This run uses the IHP SG13G2 PDK with a modified .lib file. The gates' delay, capacitance and power values were changed, so the results differ from those of the original IHP SG13G2. The other PDK files (.lef, .gds, wire RC) are unchanged.

<file path="config.mk">
export PLATFORM = ihp-sg13g2
export DESIGN_NAME = bus_tx_framer_flat
export DESIGN_NICKNAME = d
export VERILOG_FILES = /design/src/rtl/bus_tx_framer_if.sv /design/src/rtl/bus_tx_framer.sv /design/src/flat_wrapper.sv
export SDC_FILE = /design/constraint.sdc
export NUM_CORES = 1
export LEC_CHECK = 0
export ABC_AREA = 0
export ABC_CLOCK_PERIOD_IN_PS = 1800
export BUFFER_PORTS_ARGS = -buffer_cell sg13g2_buf_2
export CAP_MARGIN = 20
export CELL_PAD_IN_SITES_DETAIL_PLACEMENT = 1
export CELL_PAD_IN_SITES_GLOBAL_PLACEMENT = 2
export CORE_ASPECT_RATIO = 2
export CORE_MARGIN = 17
export CORE_UTILIZATION = 45
export DETAILED_ROUTE_END_ITERATION = 8
export GPL_TIMING_DRIVEN = 0
export HOLD_SLACK_MARGIN = 0.03
export LIB_FILES = /design/modified/sg13g2_stdcell_typ_1p20V_25C.lib
export PLACE_DENSITY_LB_ADDON = 0.1
export SETUP_SLACK_MARGIN = 0.02
export SLEW_MARGIN = 20
export SYNTH_ARGS = -nofsm -noshare
export SYNTH_HDL_FRONTEND = slang
export SYNTH_SLANG_ARGS = --single-unit
</file>
<file path="constraint.sdc">
create_clock -name clk_i -period 1.8 [get_ports clk_i]
set_clock_uncertainty 0.05 [all_clocks]
set_input_delay 0.45 -clock clk_i [delete_from_list [all_inputs] [get_ports clk_i]]
set_output_delay 0.45 -clock clk_i [all_outputs]
set_load 0.01 [all_outputs]
</file>
<file path="src/rtl/bus_tx_framer_if.sv">
// Client-side channels of the bus send framer: payload FIFO write, frame request, send handshake.
// The master modport is the framer's view; slave is the client/bus-interface view.
interface bus_tx_framer_if #(
  parameter int unsigned LenW = 5
) ();
  logic            pl_valid;
  logic [7:0]      pl_data;
  logic            pl_ready;
  logic            req_valid;
  logic [1:0]      req_src;
  logic [1:0]      req_dst;
  logic [1:0]      req_op;
  logic [LenW-1:0] req_len;
  logic            req_ready;
  logic            send_valid;
  logic [7:0]      send_data;
  logic            send_ready;

  modport master (
    input  pl_valid, pl_data, req_valid, req_src, req_dst, req_op, req_len, send_ready,
    output pl_ready, req_ready, send_valid, send_data
  );

  modport slave (
    output pl_valid, pl_data, req_valid, req_src, req_dst, req_op, req_len, send_ready,
    input  pl_ready, req_ready, send_valid, send_data
  );
endinterface

</file>
<file path="src/rtl/bus_tx_framer.sv">
// Send-side framer: buffers payload in a FIFO, then emits a header byte plus len payload bytes
// on the send handshake and pulses ack. A stalled bus for Timeout cycles aborts and flushes.
module bus_tx_framer #(
  parameter int unsigned FifoDepth = 16,
  parameter int unsigned LenW      = 5,
  parameter int unsigned Timeout   = 255
) (
  input  logic              clk_i,
  input  logic              rst_i,
  bus_tx_framer_if.master   bus,
  output logic              ack_o,
  output logic              busy_o,
  output logic              done_o,
  output logic              err_timeout_o,
  output logic [LenW:0]     fifo_count_o
);

  localparam int unsigned PtrW   = $clog2(FifoDepth);
  localparam int unsigned CntW   = LenW + 1;
  localparam int unsigned StallW = $clog2(Timeout + 1);
  localparam logic [StallW-1:0] StallMax = StallW'(Timeout - 1);

  typedef enum logic [2:0] {StIdle, StHdr, StData, StAck, StAbrt, StFlush} state_e;

  state_e            state_q;
  logic [7:0]        hdr_q;
  logic [LenW-1:0]   rem_q;
  logic [StallW-1:0] stall_q;

  logic [7:0]        mem_q [FifoDepth];
  logic [PtrW-1:0]   wr_ptr_q, rd_ptr_q;
  logic [CntW-1:0]   count_q, count_d;

  logic full, push, pop, xfer, req_ready, req_fire;
  logic send_valid;
  logic [7:0] send_data;

  // pl_ready comes from the registered count only, so a pop never frees a slot in the same cycle
  assign full      = (count_q == CntW'(FifoDepth));
  assign push      = bus.pl_valid & ~full;
  assign xfer      = send_valid & bus.send_ready;
  assign pop       = ((state_q == StData) & xfer) | (state_q == StFlush);
  assign count_d   = count_q + CntW'(push) - CntW'(pop);
  assign req_ready = (state_q == StIdle) & (count_q >= {1'b0, bus.req_len});
  assign req_fire  = bus.req_valid & req_ready;

  always_ff @(posedge clk_i) begin
    if (rst_i) begin
      wr_ptr_q <= '0;
      rd_ptr_q <= '0;
      count_q  <= '0;
    end else begin
      if (push) wr_ptr_q <= wr_ptr_q + PtrW'(1);
      if (pop)  rd_ptr_q <= rd_ptr_q + PtrW'(1);
      count_q <= count_d;
    end
  end

  always_ff @(posedge clk_i) begin
    if (push) mem_q[wr_ptr_q] <= bus.pl_data;
  end

  always_ff @(posedge clk_i) begin
    if (rst_i) begin
      state_q <= StIdle;
      hdr_q   <= '0;
      rem_q   <= '0;
      stall_q <= '0;
    end else begin
      case (state_q)
        StIdle: begin
          if (req_fire) begin
            hdr_q   <= {bus.req_op, bus.req_dst, bus.req_src, 2'b00};
            rem_q   <= bus.req_len;
            stall_q <= '0;
            state_q <= StHdr;
          end
        end
        StHdr: begin
          if (bus.send_ready) begin
            stall_q <= '0;
            state_q <= (rem_q == '0) ? StAck : StData;
          end else if (stall_q == StallMax) begin
            stall_q <= '0;
            state_q <= StAbrt;
          end else begin
            stall_q <= stall_q + StallW'(1);
          end
        end
        StData: begin
          if (bus.send_ready) begin
            stall_q <= '0;
            rem_q   <= rem_q - LenW'(1);
            if (rem_q == LenW'(1)) state_q <= StAck;
          end else if (stall_q == StallMax) begin
            stall_q <= '0;
            state_q <= StAbrt;
          end else begin
            stall_q <= stall_q + StallW'(1);
          end
        end
        StAck:  state_q <= StIdle;
        StAbrt: state_q <= (rem_q == '0) ? StIdle : StFlush;
        StFlush: begin
          // Discard the unsent payload of the aborted frame
          rem_q <= rem_q - LenW'(1);
          if (rem_q == LenW'(1)) state_q <= StIdle;
        end
        default: state_q <= StIdle;
      endcase
    end
  end

  always_comb begin
    send_valid = 1'b0;
    send_data  = '0;
    case (state_q)
      StHdr: begin
        send_valid = 1'b1;
        send_data  = hdr_q;
      end
      StData: begin
        send_valid = 1'b1;
        send_data  = mem_q[rd_ptr_q];
      end
      default: ;
    endcase
  end

  assign bus.send_valid = send_valid;
  assign bus.send_data  = send_data;
  assign bus.pl_ready   = ~full;
  assign bus.req_ready  = req_ready;

  assign ack_o         = (state_q == StAck) | (state_q == StAbrt);
  assign done_o        = (state_q == StAck);
  assign err_timeout_o = (state_q == StAbrt);
  assign busy_o        = (state_q != StIdle);
  assign fifo_count_o  = count_q;

endmodule

</file>
<file path="src/flat_wrapper.sv">
// flat-port wrapper written by rule: the top's interface ports become plain ports
module bus_tx_framer_flat 
#(
  parameter int unsigned FifoDepth = 16,
  parameter int unsigned LenW      = 5,
  parameter int unsigned Timeout   = 255
)
  (clk_i, rst_i, ack_o, busy_o, done_o, err_timeout_o, fifo_count_o, bus_pl_valid, bus_pl_data, bus_req_valid, bus_req_src, bus_req_dst, bus_req_op, bus_req_len, bus_send_ready, bus_pl_ready, bus_req_ready, bus_send_valid, bus_send_data);
  bus_tx_framer_if #(.LenW(LenW)) bus_i ();
  input  logic clk_i;
  input  logic rst_i;
  output logic ack_o;
  output logic busy_o;
  output logic done_o;
  output logic err_timeout_o;
  output logic [LenW:0] fifo_count_o;
  input wire logic [$bits(bus_i.pl_valid)-1:0] bus_pl_valid;
  input wire logic [$bits(bus_i.pl_data)-1:0] bus_pl_data;
  input wire logic [$bits(bus_i.req_valid)-1:0] bus_req_valid;
  input wire logic [$bits(bus_i.req_src)-1:0] bus_req_src;
  input wire logic [$bits(bus_i.req_dst)-1:0] bus_req_dst;
  input wire logic [$bits(bus_i.req_op)-1:0] bus_req_op;
  input wire logic [$bits(bus_i.req_len)-1:0] bus_req_len;
  input wire logic [$bits(bus_i.send_ready)-1:0] bus_send_ready;
  output wire logic [$bits(bus_i.pl_ready)-1:0] bus_pl_ready;
  output wire logic [$bits(bus_i.req_ready)-1:0] bus_req_ready;
  output wire logic [$bits(bus_i.send_valid)-1:0] bus_send_valid;
  output wire logic [$bits(bus_i.send_data)-1:0] bus_send_data;
  assign bus_i.pl_valid = bus_pl_valid;
  assign bus_i.pl_data = bus_pl_data;
  assign bus_i.req_valid = bus_req_valid;
  assign bus_i.req_src = bus_req_src;
  assign bus_i.req_dst = bus_req_dst;
  assign bus_i.req_op = bus_req_op;
  assign bus_i.req_len = bus_req_len;
  assign bus_i.send_ready = bus_send_ready;
  assign bus_pl_ready = bus_i.pl_ready;
  assign bus_req_ready = bus_i.req_ready;
  assign bus_send_valid = bus_i.send_valid;
  assign bus_send_data = bus_i.send_data;
  bus_tx_framer #(.FifoDepth(FifoDepth), .LenW(LenW), .Timeout(Timeout)) u_core (.clk_i(clk_i), .rst_i(rst_i), .bus(bus_i), .ack_o(ack_o), .busy_o(busy_o), .done_o(done_o), .err_timeout_o(err_timeout_o), .fifo_count_o(fifo_count_o));
endmodule
</file>
<file path="ihp-sg13g2_excerpts/config.mk">
# Excerpt of ihp-sg13g2/config.mk
# The design's config.mk overrides what is set with ?=.
export DONT_USE_CELLS += \
sg13g2_lgcp_1 \
sg13g2_sighold \
sg13g2_slgcp_1 \
sg13g2_dfrbp_2
export CORE_MARGIN ?= 17.5
export PLACE_DENSITY ?= 0.65
export MIN_ROUTING_LAYER    ?= Metal2
export MAX_ROUTING_LAYER    ?= Metal5
</file>
<file path="ihp-sg13g2_excerpts/tech.lef">
# Excerpt of ihp-sg13g2/lef/sg13g2_tech.lef
LAYER Metal2
  TYPE ROUTING ;
  DIRECTION VERTICAL ;
  PITCH 0.48 ;
  WIDTH 0.20 ;
END Metal2
LAYER Metal3
  TYPE ROUTING ;
  DIRECTION HORIZONTAL ;
  PITCH 0.42 ;
  WIDTH 0.20 ;
END Metal3
LAYER Metal4
  TYPE ROUTING ;
  DIRECTION VERTICAL ;
  PITCH 0.48 ;
  WIDTH 0.20 ;
END Metal4
LAYER Metal5
  TYPE ROUTING ;
  DIRECTION HORIZONTAL ;
  PITCH 0.42 ;
  WIDTH 0.20 ;
END Metal5
# Excerpt of ihp-sg13g2/lef/sg13g2_stdcell.lef
SITE CoreSite
  CLASS CORE ;
  SIZE 0.48 BY 3.78 ;
END CoreSite
</file>
<file path="ihp-sg13g2_excerpts/setRC.tcl">
# Excerpt of ihp-sg13g2/setRC.tcl
# kohm/um and pF/um, for estimates until the routed wires are extracted.
set_layer_rc -layer Metal2 -resistance 2.53519E-03 -capacitance 1.69121E-04
set_layer_rc -layer Metal3 -resistance 1.54329E-03 -capacitance 1.82832E-04
set_layer_rc -layer Metal4 -resistance 6.31424E-04 -capacitance 1.66454E-04
set_layer_rc -layer Metal5 -resistance 6.84051E-04 -capacitance 8.57431E-05
set_wire_rc -signal -resistance 2.07259E-03 -capacitance 1.73072E-04
set_wire_rc -clock -resistance 2.48603E-03 -capacitance 1.44812E-04
</file>
<file path="ihp-sg13g2_excerpts/modified/cells.lib">
/* modified .lib: these are not the original PDK's values */
/* An excerpt, not the whole library; the values are the modified ones that the flow read. It holds,
   for a selection of cell families, the type with the most instances after synthesis (run 1). It
   also covers part of the worst setup path after synthesis (run 1). Some of that path's arcs have
   their delay table, with only the index points near the path's slews and loads. Where several
   tables fit an arc's edges, the slowest sets its delay; tables that set no delay on this path are
   left out. The other tables are samples, cut to their first index points. Other cells, attributes
   and tables are omitted. */
/* /design/modified/sg13g2_stdcell_typ_1p20V_25C.lib (modified) */
library (sg13g2_stdcell_typ_1p20V_25C) {
  delay_model : table_lookup;
  capacitive_load_unit (1,pf);
  leakage_power_unit : "1pW";
  time_unit : "1ns";
  voltage_unit : "1V";
  nom_voltage : 1.2;
  power_lut_template (POWER_7x7ds1) {
    variable_1 : input_transition_time;
    variable_2 : total_output_net_capacitance;
  }
  lu_table_template (TIMING_DELAY_7x7ds1) {
    variable_1 : input_net_transition;
    variable_2 : total_output_net_capacitance;
  }
  power_lut_template (passive_POWER_7x1ds1) {
    variable_1 : input_transition_time;
  }
  cell (sg13g2_a21oi_1) {
    area : 9.072;
    cell_leakage_power : 153.399;
    pin (Y) {
      direction : "output";
      function : "!((A1*A2)+B1)";
    }
    pin (A1) {
      direction : "input";
      capacitance : 0.00346601;
    }
    pin (A2) {
      direction : "input";
      capacitance : 0.00350691;
    }
    pin (B1) {
      direction : "input";
      capacitance : 0.00331003;
    }
  }
  cell (sg13g2_a22oi_1) {
    area : 10.8486;
    pin (Y) {
      direction : "output";
      function : "!((A1*A2)+(B1*B2))";
      timing () {
        related_pin : "B1";
        timing_sense : negative_unate;
        timing_type : combinational;
        when : "(A1 * !A2)";
        cell_rise (TIMING_DELAY_7x7ds1) {
          index_1 ("0.0186, 0.0966, 0.174");
          index_2 ("0.001, 0.0234");
          values ( \
            "0.0501707, 0.166571", \
            "0.0770824, 0.1982", \
            "0.0954386, 0.228478" \
          );
        }
      }
    }
    pin (A1) {
      direction : "input";
      capacitance : 0.00356915;
    }
    pin (A2) {
      direction : "input";
      capacitance : 0.00356004;
    }
    pin (B1) {
      direction : "input";
      capacitance : 0.00349355;
    }
    pin (B2) {
      direction : "input";
      capacitance : 0.0034677;
    }
  }
  cell (sg13g2_and2_1) {
    area : 9.072;
    cell_leakage_power : 183.021;
    pin (X) {
      direction : "output";
      function : "(A*B)";
      timing () {
        related_pin : "A";
        timing_sense : positive_unate;
        timing_type : combinational;
        cell_rise (TIMING_DELAY_7x7ds1) {
          index_1 ("0.0186, 0.0966, 0.174");
          index_2 ("0.001, 0.0234, 0.039");
          values ( \
            "0.0682864, 0.139134, 0.184149", \
            "0.101442, 0.173292, 0.218228", \
            "0.123199, 0.195901, 0.241069" \
          );
        }
      }
    }
    pin (A) {
      direction : "input";
      capacitance : 0.00284767;
    }
    pin (B) {
      direction : "input";
      capacitance : 0.00284045;
    }
  }
  cell (sg13g2_buf_1) {
    area : 7.2576;
    cell_leakage_power : 115.833;
    pin (X) {
      direction : "output";
      function : "A";
      timing () {
        related_pin : "A";
        timing_sense : positive_unate;
        timing_type : combinational;
        cell_rise (TIMING_DELAY_7x7ds1) {
          index_1 ("0.0186, 0.0966");
          index_2 ("0.0234, 0.039");
          values ( \
            "0.0968646, 0.133468", \
            "0.125352, 0.162015" \
          );
        }
      }
    }
    pin (A) {
      direction : "input";
      capacitance : 0.00203705;
    }
  }
  cell (sg13g2_dfrbpq_1) {
    area : 48.9888;
    cell_leakage_power : 1021.03;
    pin (Q) {
      direction : "output";
      function : "IQ";
      timing () {
        related_pin : "CLK";
        timing_sense : non_unate;
        timing_type : rising_edge;
        cell_rise (TIMING_DELAY_7x7ds1) {
          index_1 ("0.0186, 0.0966");
          index_2 ("0.001, 0.0234");
          values ( \
            "0.109418, 0.155089", \
            "0.135718, 0.181791" \
          );
        }
      }
    }
    pin (CLK) {
      direction : "input";
      capacitance : 0.00271429;
      internal_power () {
        rise_power (passive_POWER_7x1ds1) {
          index_1 ("0.0186, 0.0966, 0.174");
          values ( \
            "0.010384, 0.0100209, 0.0100457" \
          );
        }
      }
    }
    pin (D) {
      direction : "input";
      capacitance : 0.00139123;
    }
    pin (RESET_B) {
      direction : "input";
      capacitance : 0.00498493;
    }
    ff (IQ,IQN) {
      clear : "RESET_B'";
      clocked_on : "CLK";
      next_state : "D";
    }
  }
  cell (sg13g2_inv_1) {
    area : 5.4432;
    cell_leakage_power : 105.845;
    pin (Y) {
      direction : "output";
      function : "!(A)";
      timing () {
        related_pin : "A";
        timing_sense : negative_unate;
        timing_type : combinational;
        cell_rise (TIMING_DELAY_7x7ds1) {
          index_1 ("0.0186, 0.0966, 0.174");
          index_2 ("0.001, 0.0234");
          values ( \
            "0.0215929, 0.0891417", \
            "0.0418251, 0.133748", \
            "0.0519323, 0.169082" \
          );
        }
      }
    }
    pin (A) {
      direction : "input";
      capacitance : 0.00312552;
    }
  }
  cell (sg13g2_mux2_1) {
    area : 18.144;
    cell_leakage_power : 379.362;
    pin (X) {
      direction : "output";
      function : "(!S*A0)+(S*A1)";
      internal_power () {
        related_pin : "S";
        rise_power (POWER_7x7ds1) {
          index_1 ("0.0186, 0.0966");
          index_2 ("0.001, 0.0234");
          values ( \
            "0.0134336, 0.0139969", \
            "0.0132984, 0.0138332" \
          );
        }
      }
    }
    pin (A0) {
      direction : "input";
      capacitance : 0.00322544;
    }
    pin (A1) {
      direction : "input";
      capacitance : 0.00334615;
    }
    pin (S) {
      direction : "input";
      capacitance : 0.00585836;
    }
  }
  cell (sg13g2_mux4_1) {
    area : 38.1024;
    pin (X) {
      direction : "output";
      function : "(A0*(!S0*!S1))+(A1*(S0*!S1))+(A2*(!S0*S1))+(A3*(S0*S1))";
      timing () {
        related_pin : "A3";
        timing_sense : positive_unate;
        timing_type : combinational;
        cell_fall (TIMING_DELAY_7x7ds1) {
          index_1 ("0.0186, 0.0966");
          index_2 ("0.001, 0.0234, 0.039");
          values ( \
            "0.149332, 0.219754, 0.25459", \
            "0.175938, 0.246238, 0.281298" \
          );
        }
      }
    }
    pin (A0) {
      direction : "input";
      capacitance : 0.00322758;
    }
    pin (A1) {
      direction : "input";
      capacitance : 0.0032013;
    }
    pin (A2) {
      direction : "input";
      capacitance : 0.00322602;
    }
    pin (A3) {
      direction : "input";
      capacitance : 0.00329766;
    }
    pin (S0) {
      direction : "input";
      capacitance : 0.00956858;
    }
    pin (S1) {
      direction : "input";
      capacitance : 0.00582094;
    }
  }
  cell (sg13g2_nand2_1) {
    area : 7.2576;
    cell_leakage_power : 134.868;
    pin (Y) {
      direction : "output";
      function : "!(A*B)";
      timing () {
        related_pin : "A";
        timing_sense : negative_unate;
        timing_type : combinational;
        cell_rise (TIMING_DELAY_7x7ds1) {
          index_1 ("0.0186, 0.0966, 0.174");
          index_2 ("0.001, 0.0234, 0.039");
          values ( \
            "0.0184016, 0.0703568, 0.105378", \
            "0.0354015, 0.104906, 0.141176", \
            "0.0438852, 0.132279, 0.172882" \
          );
        }
      }
    }
    pin (A) {
      direction : "input";
      capacitance : 0.00291479;
    }
    pin (B) {
      direction : "input";
      capacitance : 0.0030079;
    }
  }
  cell (sg13g2_nor2_1) {
    area : 7.2576;
    cell_leakage_power : 142.628;
    pin (Y) {
      direction : "output";
      function : "!(A+B)";
      timing () {
        related_pin : "B";
        timing_sense : negative_unate;
        timing_type : combinational;
        cell_fall (TIMING_DELAY_7x7ds1) {
          index_1 ("0.0186, 0.0966, 0.174");
          index_2 ("0.001, 0.0234");
          values ( \
            "0.0193061, 0.0648917", \
            "0.0380129, 0.105407", \
            "0.0479984, 0.135658" \
          );
        }
      }
      internal_power () {
        related_pin : "B";
        rise_power (POWER_7x7ds1) {
          index_1 ("0.0186, 0.0966");
          index_2 ("0.001, 0.0234");
          values ( \
            "0.00203968, 0.00242118", \
            "0.00196351, 0.00218989" \
          );
        }
      }
    }
    pin (A) {
      direction : "input";
      capacitance : 0.00331434;
    }
    pin (B) {
      direction : "input";
      capacitance : 0.00318178;
    }
  }
  cell (sg13g2_o21ai_1) {
    area : 9.072;
    cell_leakage_power : 255.813;
    pin (Y) {
      direction : "output";
      function : "!((A1+A2)*B1)";
      timing () {
        related_pin : "A1";
        timing_sense : negative_unate;
        timing_type : combinational;
        cell_rise (TIMING_DELAY_7x7ds1) {
          index_1 ("0.0186, 0.0966, 0.174");
          index_2 ("0.001, 0.0234, 0.039");
          values ( \
            "0.0481259, 0.161011, 0.238308", \
            "0.0686508, 0.184343, 0.261844", \
            "0.0819965, 0.204311, 0.282095" \
          );
        }
      }
    }
    pin (A1) {
      direction : "input";
      capacitance : 0.00276467;
    }
    pin (A2) {
      direction : "input";
      capacitance : 0.00273929;
    }
    pin (B1) {
      direction : "input";
      capacitance : 0.0026319;
    }
  }
  cell (sg13g2_or3_1) {
    area : 12.7008;
    cell_leakage_power : 141.431;
    pin (X) {
      direction : "output";
      function : "(A+B+C)";
      timing () {
        related_pin : "A";
        timing_sense : positive_unate;
        timing_type : combinational;
        cell_rise (TIMING_DELAY_7x7ds1) {
          index_1 ("0.0186, 0.0966, 0.174");
          index_2 ("0.001, 0.0234");
          values ( \
            "0.0380883, 0.0779962", \
            "0.0622108, 0.102351", \
            "0.078611, 0.119396" \
          );
        }
      }
    }
    pin (A) {
      direction : "input";
      capacitance : 0.0028796;
    }
    pin (B) {
      direction : "input";
      capacitance : 0.00280567;
    }
    pin (C) {
      direction : "input";
      capacitance : 0.00266742;
    }
  }
  cell (sg13g2_tiehi) {
    area : 7.2576;
    cell_leakage_power : 61.5501;
    pin (L_HI) {
      direction : "output";
      function : "1";
    }
  }
  cell (sg13g2_xnor2_1) {
    area : 14.5152;
    cell_leakage_power : 356.424;
    pin (Y) {
      direction : "output";
      function : "!(A^B)";
      timing () {
        related_pin : "A";
        timing_sense : non_unate;
        timing_type : combinational;
        cell_rise (TIMING_DELAY_7x7ds1) {
          index_1 ("0.0186, 0.0966, 0.174");
          index_2 ("0.001, 0.0234, 0.039");
          values ( \
            "0.0359014, 0.123034, 0.182389", \
            "0.0540789, 0.144265, 0.20386", \
            "0.0653712, 0.162602, 0.222712" \
          );
        }
      }
    }
    pin (A) {
      direction : "input";
      capacitance : 0.00432878;
    }
    pin (B) {
      direction : "input";
      capacitance : 0.003918;
    }
  }
}
</file>
Results with the modified .lib:
Yosys cells after proc, flatten, opt, wreduce, memory -nomap -nowiden

Memories as Yosys holds them, arrays and structs flattened. A register that Yosys moved wholly into a read port is not among the register bits.
Cells that the tools add are included.

Equal/unequal tests: 12
Order comparisons: 1
Reduce and logical (&&, ||, !) cells: 10
$add $sub $neg: 6
Muxes and demuxes: 22
Bitwise operators: 8

Operators with widths:

| cell                  | count |
|---|---|
| $pmux W8 S2           | 2 |
| $mux W8               | 3 |
| $mux W3               | 7 |
| $pmux W3 S5           | 1 |
| $pmux W5 S3           | 1 |
| $mux W5               | 2 |
| $add A4 B1 Y4 const B | 2 |
| $add A8 B1 Y8 const B | 1 |
| $eq A8 B8 Y1 const B  | 1 |
| $mux W4               | 2 |
| $add A6 B1 Y6         | 1 |
| $eq A3 B2 Y1 const B  | 2 |
| $eq A3 B3 Y1 const B  | 2 |
| $eq A6 B5 Y1 const B  | 1 |
| $ge A6 B5 Y1          | 1 |
| $reduce_and A3 Y1     | 2 |
| $reduce_bool A3 Y1    | 2 |
| $sub A6 B1 Y6         | 1 |
| $and A1 B1 Y1         | 5 |
| $eq A5 B1 Y1 const B  | 1 |
| $logic_not A5 Y1      | 1 |
| $sub A5 B1 Y5 const B | 1 |
| $mux W1               | 4 |
| $ne A2 B2 Y1 const B  | 2 |
| other kinds (9)       | 11 |

Output and inout port bits: 21
Word-level logic and storage cells: 67
Input bits: 24
RAM bits: 128
Register bits after elaboration: 36
Memories kept: 1

Memories:

| name         | words | bits a word | read ports | clocked after Yosys merged registers in | write ports | line                | RTL |
|---|---|---|---|---|---|---|---|
| u_core.mem_q | 16    | 8           | 1          | 1                                       | 1           | bus_tx_framer.sv:30 | `logic [7:0] mem_q [FifoDepth];` |

Longest topological paths before layout

Gate-level depths: netlist (run 1).

Depth after elaboration: 8
Gate-level depth with buffers: 9
Depth with buffers taken out: 6

Worst setup path before layout (run 1)

OpenSTA, ideal clock, no wires.

Path type: reg-to-output
Start: reg with a tool-made name
End: out bus_send_data[2]
Arrival time: 961 ps
Stages on the path, launching flop included: 7
Setup slack: 339 ps
Path buffers: 2
Required time: 1300 ps
Path through: dfrbpq_1 > buf_1 > buf_2 > mux4_1 > mux4_1 > a22oi_1 > nor2_1

RTL lines:

| what          | line               | RTL |
|---|---|---|
| end, declared | flat_wrapper.sv:28 | `output wire logic [$bits(bus_i.send_data)-1:0] bus_send_data;` |

Use of the excerpt's cells after synthesis (run 1)

Cells by type:

| library cell     | count | area of all instances (µm²) |
|---|---|---|
| dfrbpq_1         | 168   | 8230.1 |
| mux2_1           | 138   | 2503.9 |
| nor2_1           | 47    | 341.1 |
| mux4_1           | 40    | 1524.1 |
| buf_1            | 33    | 239.5 |
| o21ai_1          | 22    | 199.6 |
| a21oi_1          | 20    | 181.4 |
| nand2_1          | 17    | 123.4 |
| and2_1           | 15    | 136.1 |
| inv_1            | 15    | 81.6 |
| a22oi_1          | 14    | 151.9 |
| xnor2_1          | 8     | 116.1 |
| or3_1            | 8     | 101.6 |
| tiehi            | 1     | 7.3 |
| other types (24) | 125   | 1484.2 |
| total            | 671   | 15421.9 |

Worst setup path after synthesis (run 1), arc by arc

OpenSTA, ideal clock, no wires.

Path type: reg-to-output
Clock arrival at the launching flip-flop: 0.0000 ns

Arc by arc:

| library cell | pins     | transitions  | input slew (ns) | output load (pF) | cell delay (ns) | output arrival (ns) |
|---|---|---|---|---|---|---|
| dfrbpq_1     | CLK to Q | rise to rise | 0.0000          | 0.0021           | 0.1053          | 0.1053 |
| buf_1        | A to X   | rise to rise | 0.0149          | 0.0300           | 0.1110          | 0.2163 |
| buf_2        | A to X   | rise to rise | 0.1094          | 0.1140           | 0.2209          | 0.4372 |
| mux4_1       | S0 to X  | rise to fall | 0.2016          | 0.0032           | 0.2387          | 0.6759 |
| mux4_1       | A3 to X  | fall to fall | 0.0364          | 0.0033           | 0.1627          | 0.8386 |
| a22oi_1      | B1 to Y  | fall to rise | 0.0392          | 0.0033           | 0.0692          | 0.9078 |
| nor2_1       | B to Y   | rise to fall | 0.0620          | 0.0100           | 0.0529          | 0.9607 |

Arrival time: 0.9607 ns
Required time: 1.3000 ns
Setup slack: 0.3393 ns

Results with the modified .lib:
==> results.md, run 1 <==
* Status: finished, violations left
* Failing checks: max-fanout violations
* Critical Path End Type: output pin
* Gp weighted congestion at 0.451
* Simple-Gate Fraction of Synth Area at 9.67%
* Xor-xnor portion of the synthesized cell area at 1.41%
* Clock share of power at 35.6%
* Mean Syn Cell Area at 23.0 sq um
* Compound-Gate Fraction of Synth Area at 4.29%
* Post-place setup slack at -0.306 ns
* Fin util at 56.4%
* Cell Int Power at 0.00805 W
* Vias in the first global route at 6331
* Drt via density at 6.09
* Die H at 296 microns
* P_sw at 0.00175 W
* Remaining DRCs at 0
* Dpl hpwl at 25.3 mm
* Clock Path Buffers at 3
* Area fraction of the dominant cell type after synthesis at 53.4%
* Cell Area, Placed at 17100 sq um
* Sequential share of the synthesized area at 53.4%
* Max-fanout violation count at 1
* Final Cycle Share at 99.3%
* Critical path startpoint category: register
* Sequential power share at 54.2%
* Wire length per cell at 33.5 microns
* Initial Utilization at 46.0%
* Area Overhead vs Synth at 22.7%
* Synth Cell Area at 15400 sq um
* Worst Path Arrival at 1.29 ns
* Synth top cells by count: 168 x dfrbpq_1, 138 x mux2_1, 47 x nor2_1
* Post-Synthesis Cells at 671
* Count leader, synth: dfrbpq_1
* Reg clk slew, reported paths at 0.02 ns
* MaxCap Viol Count at 0
* Die area at 48800 sq um
* Clk Latency, worst-skew pair at 0.29 ns
* Mux cell area share after synthesis at 26.1%
* Worst Tran Pin Value at 0.526 ns
* N_taps at 0
* Worst-path maximum fanout at 8
* CTS tree: done
* Area leader, netlist: dfrbpq_1
* IO Count at 45
* Largest family of logic cells by synthesized area: multiplexers
* CTS Buf Count at 49
* Switching share of power at 17.8%
* Core area at 33600 sq um
* Largest net degree at the start of global routing at 17
* Synth top area cells: dfrbpq_1 53%, mux2_1 16%, mux4_1 9.9%
* Max frequency at 0.560 GHz
* Pre-antenna DRT Iters at 4
* IO Port Bufs at 35
* Pleak at 1130 nW
* Final Setup Violations at 0
* Pwr dens at 518 nW/um^2
* Final instance area at 18900 sq um
* Final slew viol count at 0
* Antenna diodes at 0
* Hold_buf cts at 0
* Fin nets at 974
* Fraction of layout cells with a size suffix above 1 at 15.2%
* Post-synth top flop: dfrbpq_1
* Vias at 5820
* Combinational share of power at 10.2%
* Gr ovfl total at 0
* Number of synthesized register bits at 168
* Synth cell types at 38
* FP Rows at 68
* Endpoints failing hold at 0
* Width of the die at 165 microns
* RSZ-0062 raised after global routing: yes
* Relative slew slack at 79.0%
* Tightest Hold Check Type: reg2reg
* GRT Total Usage at 9.06%
* CTS sink cnt at 168
* First-pass GRT wire length at 49.0 mm
* CP required at 1.30 ns
* Setup TNS at 0 ns
* Synth warn at 1
* CTS H-tree lvls at 5
* Routed wire length at 32.0 mm
* Post-route setup slack at 0.0130 ns
* Clock root buffer: buf_8
* Worst VDD drop at 0.00910 V
* Initial antenna violation count at 0
* Crit path kind: reg2out
* Final min period at 1.79 ns
* Number of DRC markers in iteration 0 at 294
* ANT nets after route at 0
## per-stage QoR
step | hold slack [ns] | cells | total power (W)
global placement | 0.165 | 873 | 0.00627
finish | 0.178 | 956 | 0.00980
floorplan | 0.154 | 838 | 0.00607
CTS | 0.177 | 955 | 0.00986
global route | 0.192 | 956 | 0.0101
detailed placement | 0.171 | 897 | 0.00634
## flip-flops by register name, indices dropped and copies added, names as in the netlist, named ones only
register	cells
u_core.fifo_count_o	6
u_core.hdr_q	6
u_core.mem_q	128
u_core.rd_ptr_q	4
u_core.rem_q	5
u_core.stall_q	8
u_core.state_q	3
u_core.wr_ptr_q	4
## layer usage
metal	track usage, %	vias up	wire (microns)
Metal1	-	2979	-
Metal2	26.2	2732	20300
Metal3	11.0	109	10700
Metal4	0.535	0	1070
Metal5	0	-	0
## power groups by stage
stage	registers, W	logic (W)	clock network, W
floorplan	0.00530	0.000771	0
global placement	0.00532	0.000949	0
detailed placement	0.00534	0.000997	0
CTS	0.00531	0.00101	0.00354
global route	0.00533	0.00110	0.00371
finish	0.00531	0.00100	0.00349
## critical path: stages (launching register included)
cell	delay (ns)
dfrbpq_2	0.16
buf_4	0.11
buf_8	0.10
mux4_1	0.20
mux4_1	0.21
a22oi_1	0.09
nor2_1	0.05
buf_2	0.08
## worst paths after layout
kind | from | to | slack (ns) | cells after the start
hold reg to reg | u_core.rd_ptr_q[3] | register | 0.18 | 2
setup reg to reg | u_core.stall_q[2] | u_core.stall_q[5] | 0.22 | 8
hold / removal | u_core.rd_ptr_q[3] | register | 0.18 | 2
setup / recovery | register | bus_send_data[6] | 0.01 | 7
## cell usage in the layout (no fill, tap or decap), drive strengths merged, types with 14 or more instances in the layout
cell type / instances
buf: 178
nand2: 18
mux2: 138
and2: 15
inv: 23
a22oi: 14
mux4: 40
nor2: 48
dfrbpq: 168
a21oi: 23
tiehi: 168
o21ai: 22
nand2b: 16
## logic make-up after synthesis
kind of cell           count (synthesis)
AND/OR/NAND/NOR                      161
AO/OA/AOI/OAI                         65
other                                  1
multiplexers                         178
flip-flops                           168
buffers and inverters                 83
XOR/XNOR                              15
## timing repair
action,CTS,global route
setup buffers,4,2
pin swaps,1,4
gates resized for setup,32,0
endpoints found under the setup margin,8,8
## area by class of cell
class,instances,area [sq um]
fillers,2029,14600
flip-flops and latches,168,8230
multi-input cells,419,6400
clock buffers,49,1500
tie cells,168,1220
plain buffers,64,726
repair buffers,65,722
inverters,15,81.6
clock inverters,8,43.5
Power figures use the tool's default switching activity.
==> run 2: changes to the inputs <==
Settings changed: CORE_UTILIZATION 45 to 41, SKIP_CTS_REPAIR_TIMING from default to 1.
Results with the modified .lib:
==> results.md, run 2 (synthesized netlist as in run 1, its figures left out) <==
* Max frequency at 0.585 GHz (+4.5%)
* Gr ovfl total at 0 (unchanged)
* Combinational share of power at 10.2% (about the same)
* Most flops, register: u_core.mem_q
* Vias in the first global route at 6232 (-1.6%)
* Largest register FFs at 128 (unchanged)
* Antenna diodes at 0 (unchanged)
* Worst Tran Pin Value at 0.397 ns (-0.129 ns)
* Pre-antenna DRT Iters at 4 (unchanged)
* Crit-path cells: buf_1, mux4_1, mux4_1, a22oi_1, nor2_1, buf_2
* GRT Total Usage at 8.27% (-0.79 points)
* Slowest-stage cell, CP: mux4_1
* CTS H-tree lvls at 5 (unchanged)
* Fin nets at 978 (+0.41%)
* Total power at 0.00980 W (about the same)
* Width of the die at 171 microns (+3.8%)
* MaxCap Viol Count at 0 (unchanged)
* P_sw at 0.00174 W (-0.50%)
* Final Setup Violations at 0 (unchanged)
* Max incr delay on CP at 0.22 ns (about the same)
* Clk Latency, worst-skew pair at 0.29 ns (about the same)
* Routed wire length at 31.7 mm (-1.1%)
* Clock share of power at 35.6% (about the same)
* Wire length per cell at 33.0 microns (-1.6%)
* CP required at 1.30 ns (about the same)
* FP Rows at 72 (+5.9%)
* Setup TNS at 0 ns (unchanged)
* Max-fanout violation count at 1 (unchanged)
* Clock root buffer: buf_8
* Worst VDD drop at 0.00805 V (-12%)
* Critical path startpoint category: register
* Clock Path Buffers at 3 (unchanged)
* Cell Area, Placed at 17100 sq um (unchanged)
* Switching share of power at 17.8% (-0.079 points)
* Number of DRC markers in iteration 0 at 349 (+19%)
* Die H at 308 microns (+4.2%)
* Gp weighted congestion at 0.447 (-0.82%)
* CTS tree: done
* IO Count at 45 (unchanged)
* Die area at 52800 sq um (+8.2%)
* First-pass GRT wire length at 47.7 mm (-2.5%)
* Crit path kind: reg2out
* Dpl hpwl at 24.7 mm (-2.3%)
* Core area at 37200 sq um (+11%)
* Final Cycle Share at 95.0% (-4.2 points)
* Commonest cells after routing, fill and taps aside: 168 x tiehi, 166 x dfrbpq_1, 138 x mux2_1
* ANT nets after route at 0 (unchanged)
* Status: finished, violations left
* Pwr dens at 516 nW/um^2 (-0.32%)
* Final instance area at 19000 sq um (+0.26%)
* Worst Path Arrival at 1.21 ns (-0.08 ns)
* Failing checks: max-fanout violations
* CTS sink cnt at 168 (unchanged)
* Cell mode on critical path: mux4_1
* Final slew viol count at 0 (unchanged)
* Tightest Hold Check Type: reg2reg
* CTS Buf Count at 49 (unchanged)
* Fraction of layout cells with a size suffix above 1 at 15.4% (+0.25 points)
* Initial Utilization at 41.4% (-4.5 points)
* RSZ-0062 raised after global routing: yes
* Reg clk slew, reported paths at 0.02 ns (about the same)
* Area Overhead vs Synth at 23.1%
* Critical path's top delay family: multiplexers
* Relative slew slack at 84.1% (+5.1 points)
* Cell Int Power at 0.00806 W (about the same)
* Pleak at 1370 nW (+21%)
* Endpoints failing hold at 0 (unchanged)
* N_taps at 0 (unchanged)
* Largest net degree at the start of global routing at 17 (unchanged)
* Worst-path maximum fanout at 4 (-4)
* Commonest non-fill, non-tap cell in the layout: tiehi
* Critical Path End Type: output pin
* Initial antenna violation count at 0 (unchanged)
* Final min period at 1.71 ns (-0.0762 ns)
* Top Registers: u_core.mem_q: 128 flops, u_core.stall_q: 8 flops
* Vias at 5766 (-0.93%)
* Drt via density at 6.01 (-1.3%)
* Sequential power share at 54.2% (about the same)
* Remaining DRCs at 0 (unchanged)
* IO Port Bufs at 35 (unchanged)
* Critical path buffers and inverters at 2 (-1)
==> run 2: worst paths after layout <==
kind / startpoint / end / slack [ns] / cells after the start
hold reg to reg: u_core.stall_q[7] / u_core.stall_q[7] / 0.17 / 2
setup reg to reg: u_core.state_q[0] / u_core.stall_q[4] / 0.23 / 10
hold / removal: u_core.stall_q[7] / u_core.stall_q[7] / 0.17 / 2
setup / recovery: register / bus_send_data[7] / 0.09 / 6
==> run 2: layout make-up <==
cell class	count	area, sq um
buffer	65	735
clock buffer	49	1500
clock inverter	8	43.5
fill	2323	18300
inverter	15	81.6
multi-input combinational	419	6400
sequential	168	8230
tie	168	1220
timing repair buffer	68	762
==> run 2: routing by layer <==
layer	track usage (%)	wire length, microns	part of all wire (%)
Metal2	24.2	19700	62
Metal3	10.3	11200	35
Metal4	0	827	2.6
Metal5	0	0	0
==> run 2: through the flow <==
stage / instances / setup slack, ns / hold WS [ns] / util [%]
2_1_floorplan: 838 / 0.339 / 0.154 / -
3_3_place_gp: 873 / 0.0263 / 0.165 / 45.5
3_5_place_dp: 897 / -0.236 / 0.167 / 46.0
4_1_cts: 954 / -0.562 / 0.171 / 50.2
5_1_grt: 960 / -0.0198 / 0.189 / 51.0
6_report: 960 / 0.0892 / 0.172 / 51.0
==> run 2: worst register-to-register path: stages, from the launching register on <==
cell,delay (ns)
dfrbpq_1,0.13
buf_8,0.06
buf_1,0.13
nor3_2,0.20
nand3_1,0.13
nor4_2,0.25
nor3_2,0.15
buf_8,0.09
buf_1,0.12
o21ai_1,0.11
a21oi_2,0.07
==> run 2: power by group through the flow <==
stage / Clock, W / Sequential, W / Combinational [W]
floorplan: 0 / 0.00530 / 0.000771
global placement: 0 / 0.00532 / 0.000956
detailed placement: 0 / 0.00534 / 0.000991
CTS: 0.00352 / 0.00531 / 0.00100
global route: 0.00368 / 0.00533 / 0.00109
finish: 0.00349 / 0.00531 / 0.000997
==> run 3: changes to the inputs <==
Settings changed: RECOVER_POWER from default to 25.
Results with the modified .lib:
==> results.md, run 3 (synthesized netlist as in run 1, its figures left out) <==
* Core area at 37200 sq um (unchanged)
* Routed wire length at 31.7 mm (about the same)
* Worst Path Arrival at 1.22 ns (about the same)
* CTS sink cnt at 168 (unchanged)
* Final min period at 1.72 ns (+0.00772 ns)
* Fin nets at 978 (unchanged)
* RSZ-0062 raised after global routing: yes
* Pleak at 1370 nW (about the same)
* Endpoints failing hold at 0 (unchanged)
* Reg clk slew, reported paths at 0.02 ns (about the same)
* Setup TNS at 0 ns (unchanged)
* Clock root buffer: buf_8
* ANT nets after route at 0 (unchanged)
* Dpl hpwl at 24.7 mm (unchanged)
* Vias at 5754 (-0.21%)
* Width of the die at 171 microns (unchanged)
* Pwr dens at 518 nW/um^2 (+0.33%)
* Pre-antenna DRT Iters at 4 (unchanged)
* Wire length per cell at 33.0 microns (about the same)
* Die H at 308 microns (unchanged)
* Commonest non-fill, non-tap cell in the layout: tiehi
* Clock Path Buffers at 3 (unchanged)
* Antenna diodes at 0 (unchanged)
* Tightest Hold Check Type: reg2reg
* First-pass GRT wire length at 47.7 mm (unchanged)
* Most flops, register: u_core.mem_q
* Crit-path cells: buf_8, buf_16, buf_1, mux4_1, mux4_1, and2_1, buf_2
* MaxCap Viol Count at 0 (unchanged)
* Post-place setup slack at -0.236 ns (unchanged)
* Largest net degree at the start of global routing at 17 (unchanged)
* Combinational share of power at 10.1% (about the same)
* Cell Int Power at 0.00805 W (-0.11%)
* CTS Buf Count at 49 (unchanged)
* Area Overhead vs Synth at 22.5%
* Critical path startpoint category: register
* Initial Utilization at 41.4% (unchanged)
* Number of DRC markers in iteration 0 at 320 (-8.3%)
* FF-to-FF Start: u_core.state_q[0]
* Post-route setup slack at 0.0815 ns (-0.00772 ns)
* Vias in the first global route at 6232 (unchanged)
* P_sw at 0.00174 W (about the same)
* Status: finished, violations left
* Clock share of power at 35.7% (about the same)
* Worst Tran Pin Value at 0.395 ns (-0.00280 ns)
* Worst VDD drop at 0.00801 V (-0.52%)
* GRT Total Usage at 8.27% (unchanged)
* Clk Latency, worst-skew pair at 0.29 ns (about the same)
* Switching share of power at 17.8% (about the same)
* Remaining DRCs at 0 (unchanged)
* Relative slew slack at 84.3% (+0.11 points)
* Gp weighted congestion at 0.447 (unchanged)
* Final Setup Violations at 0 (unchanged)
* Final slew viol count at 0 (unchanged)
* IO Port Bufs at 35 (unchanged)
* Crit path kind: reg2out
* Failing checks: max-fanout violations
* Critical Path End Type: output pin
* Top Registers: u_core.mem_q: 128 flops, u_core.stall_q: 8 flops
* CTS tree: done
* CP required at 1.30 ns (about the same)
* Gr ovfl total at 0 (unchanged)
* CTS H-tree lvls at 5 (unchanged)
* Worst-path maximum fanout at 7 (+3)
* Max-fanout violation count at 1 (unchanged)
* Fraction of layout cells with a size suffix above 1 at 13.3% (-2.1 points)
* IO Count at 45 (unchanged)
* Drt via density at 5.99 (-0.21%)
* Sequential power share at 54.3% (about the same)
* Slowest-stage cell, CP: mux4_1
* Final Cycle Share at 95.5% (+0.43 points)
* Commonest cells after routing, fill and taps aside: 168 x tiehi, 166 x dfrbpq_1, 138 x mux2_1
* Max incr delay on CP at 0.21 ns (about the same)
* N_taps at 0 (unchanged)
* Max frequency at 0.582 GHz (-0.45%)
* Largest register FFs at 128 (unchanged)
* Die area at 52800 sq um (unchanged)
* Cell mode on critical path: mux4_1
* Initial antenna violation count at 0 (unchanged)
* FP Rows at 72 (unchanged)
* Worst hold start: u_core.stall_q[7]
[run 3: cell types whose count changed in the layout (fill, tap and decap cells not counted), moves of 2 or more]
cell / delta
a21oi_1: +2
a21oi_2: -2
buf_1: +15
buf_2: -13
[run 3: layout make-up]
type | instances | area, sq um
Clock buffer | 49 | 1500
Timing Repair Buffer | 68 | 751
Fill cell | 2335 | 18300
Sequential cell | 168 | 8230
Tie cell | 168 | 1220
Multi-Input combinational cell | 419 | 6370
Buffer | 65 | 699
Inverter | 15 | 81.6
Clock inverter | 8 | 43.5
[run 3: layer usage]
layer	vias up	wire length (microns)	global-route usage, %
Metal5	-	0	0
Metal1	2979	-	-
Metal2	2704	19800	24.2
Metal3	71	11200	10.3
Metal4	0	607	0
[run 3: power groups by stage]
stage               combinational (W)  sequential [W]  clock [W]
global placement             0.000956         0.00532          0
detailed placement           0.000991         0.00534          0
finish                       0.000985         0.00531    0.00349
floorplan                    0.000771         0.00530          0
CTS                           0.00100         0.00531    0.00352
global route                  0.00108         0.00533    0.00368
[run 3: final timing paths]
path	cells after the start	slack, ns	endpoint
worst max-delay path	7	0.08	bus_send_data[1]
worst min-delay path	2	0.17	u_core.stall_q[7]
worst max register to register	10	0.20	u_core.stall_q[4]
worst min register to register	2	0.17	u_core.stall_q[7]
[run 3: stage by stage]
step	std cells	hold WS [ns]	total power, W	area (sq um)	util [%]
5_1_grt	960	0.189	0.0101	18900	50.8
2_1_floorplan	838	0.154	0.00607	16600	-
3_3_place_gp	873	0.165	0.00628	17000	45.5
3_5_place_dp	897	0.167	0.00633	17100	46.0
6_report	960	0.173	0.00979	18900	50.8
4_1_cts	954	0.171	0.00983	18700	50.2
[run 3: worst max-delay path, delay by kind of cell, from the launching register on]
kind,cells,cell delay [ns]
multiplexers,2,0.37
flip-flops,1,0.16
AND/OR/NAND/NOR,1,0.10
buffers and inverters,4,0.29
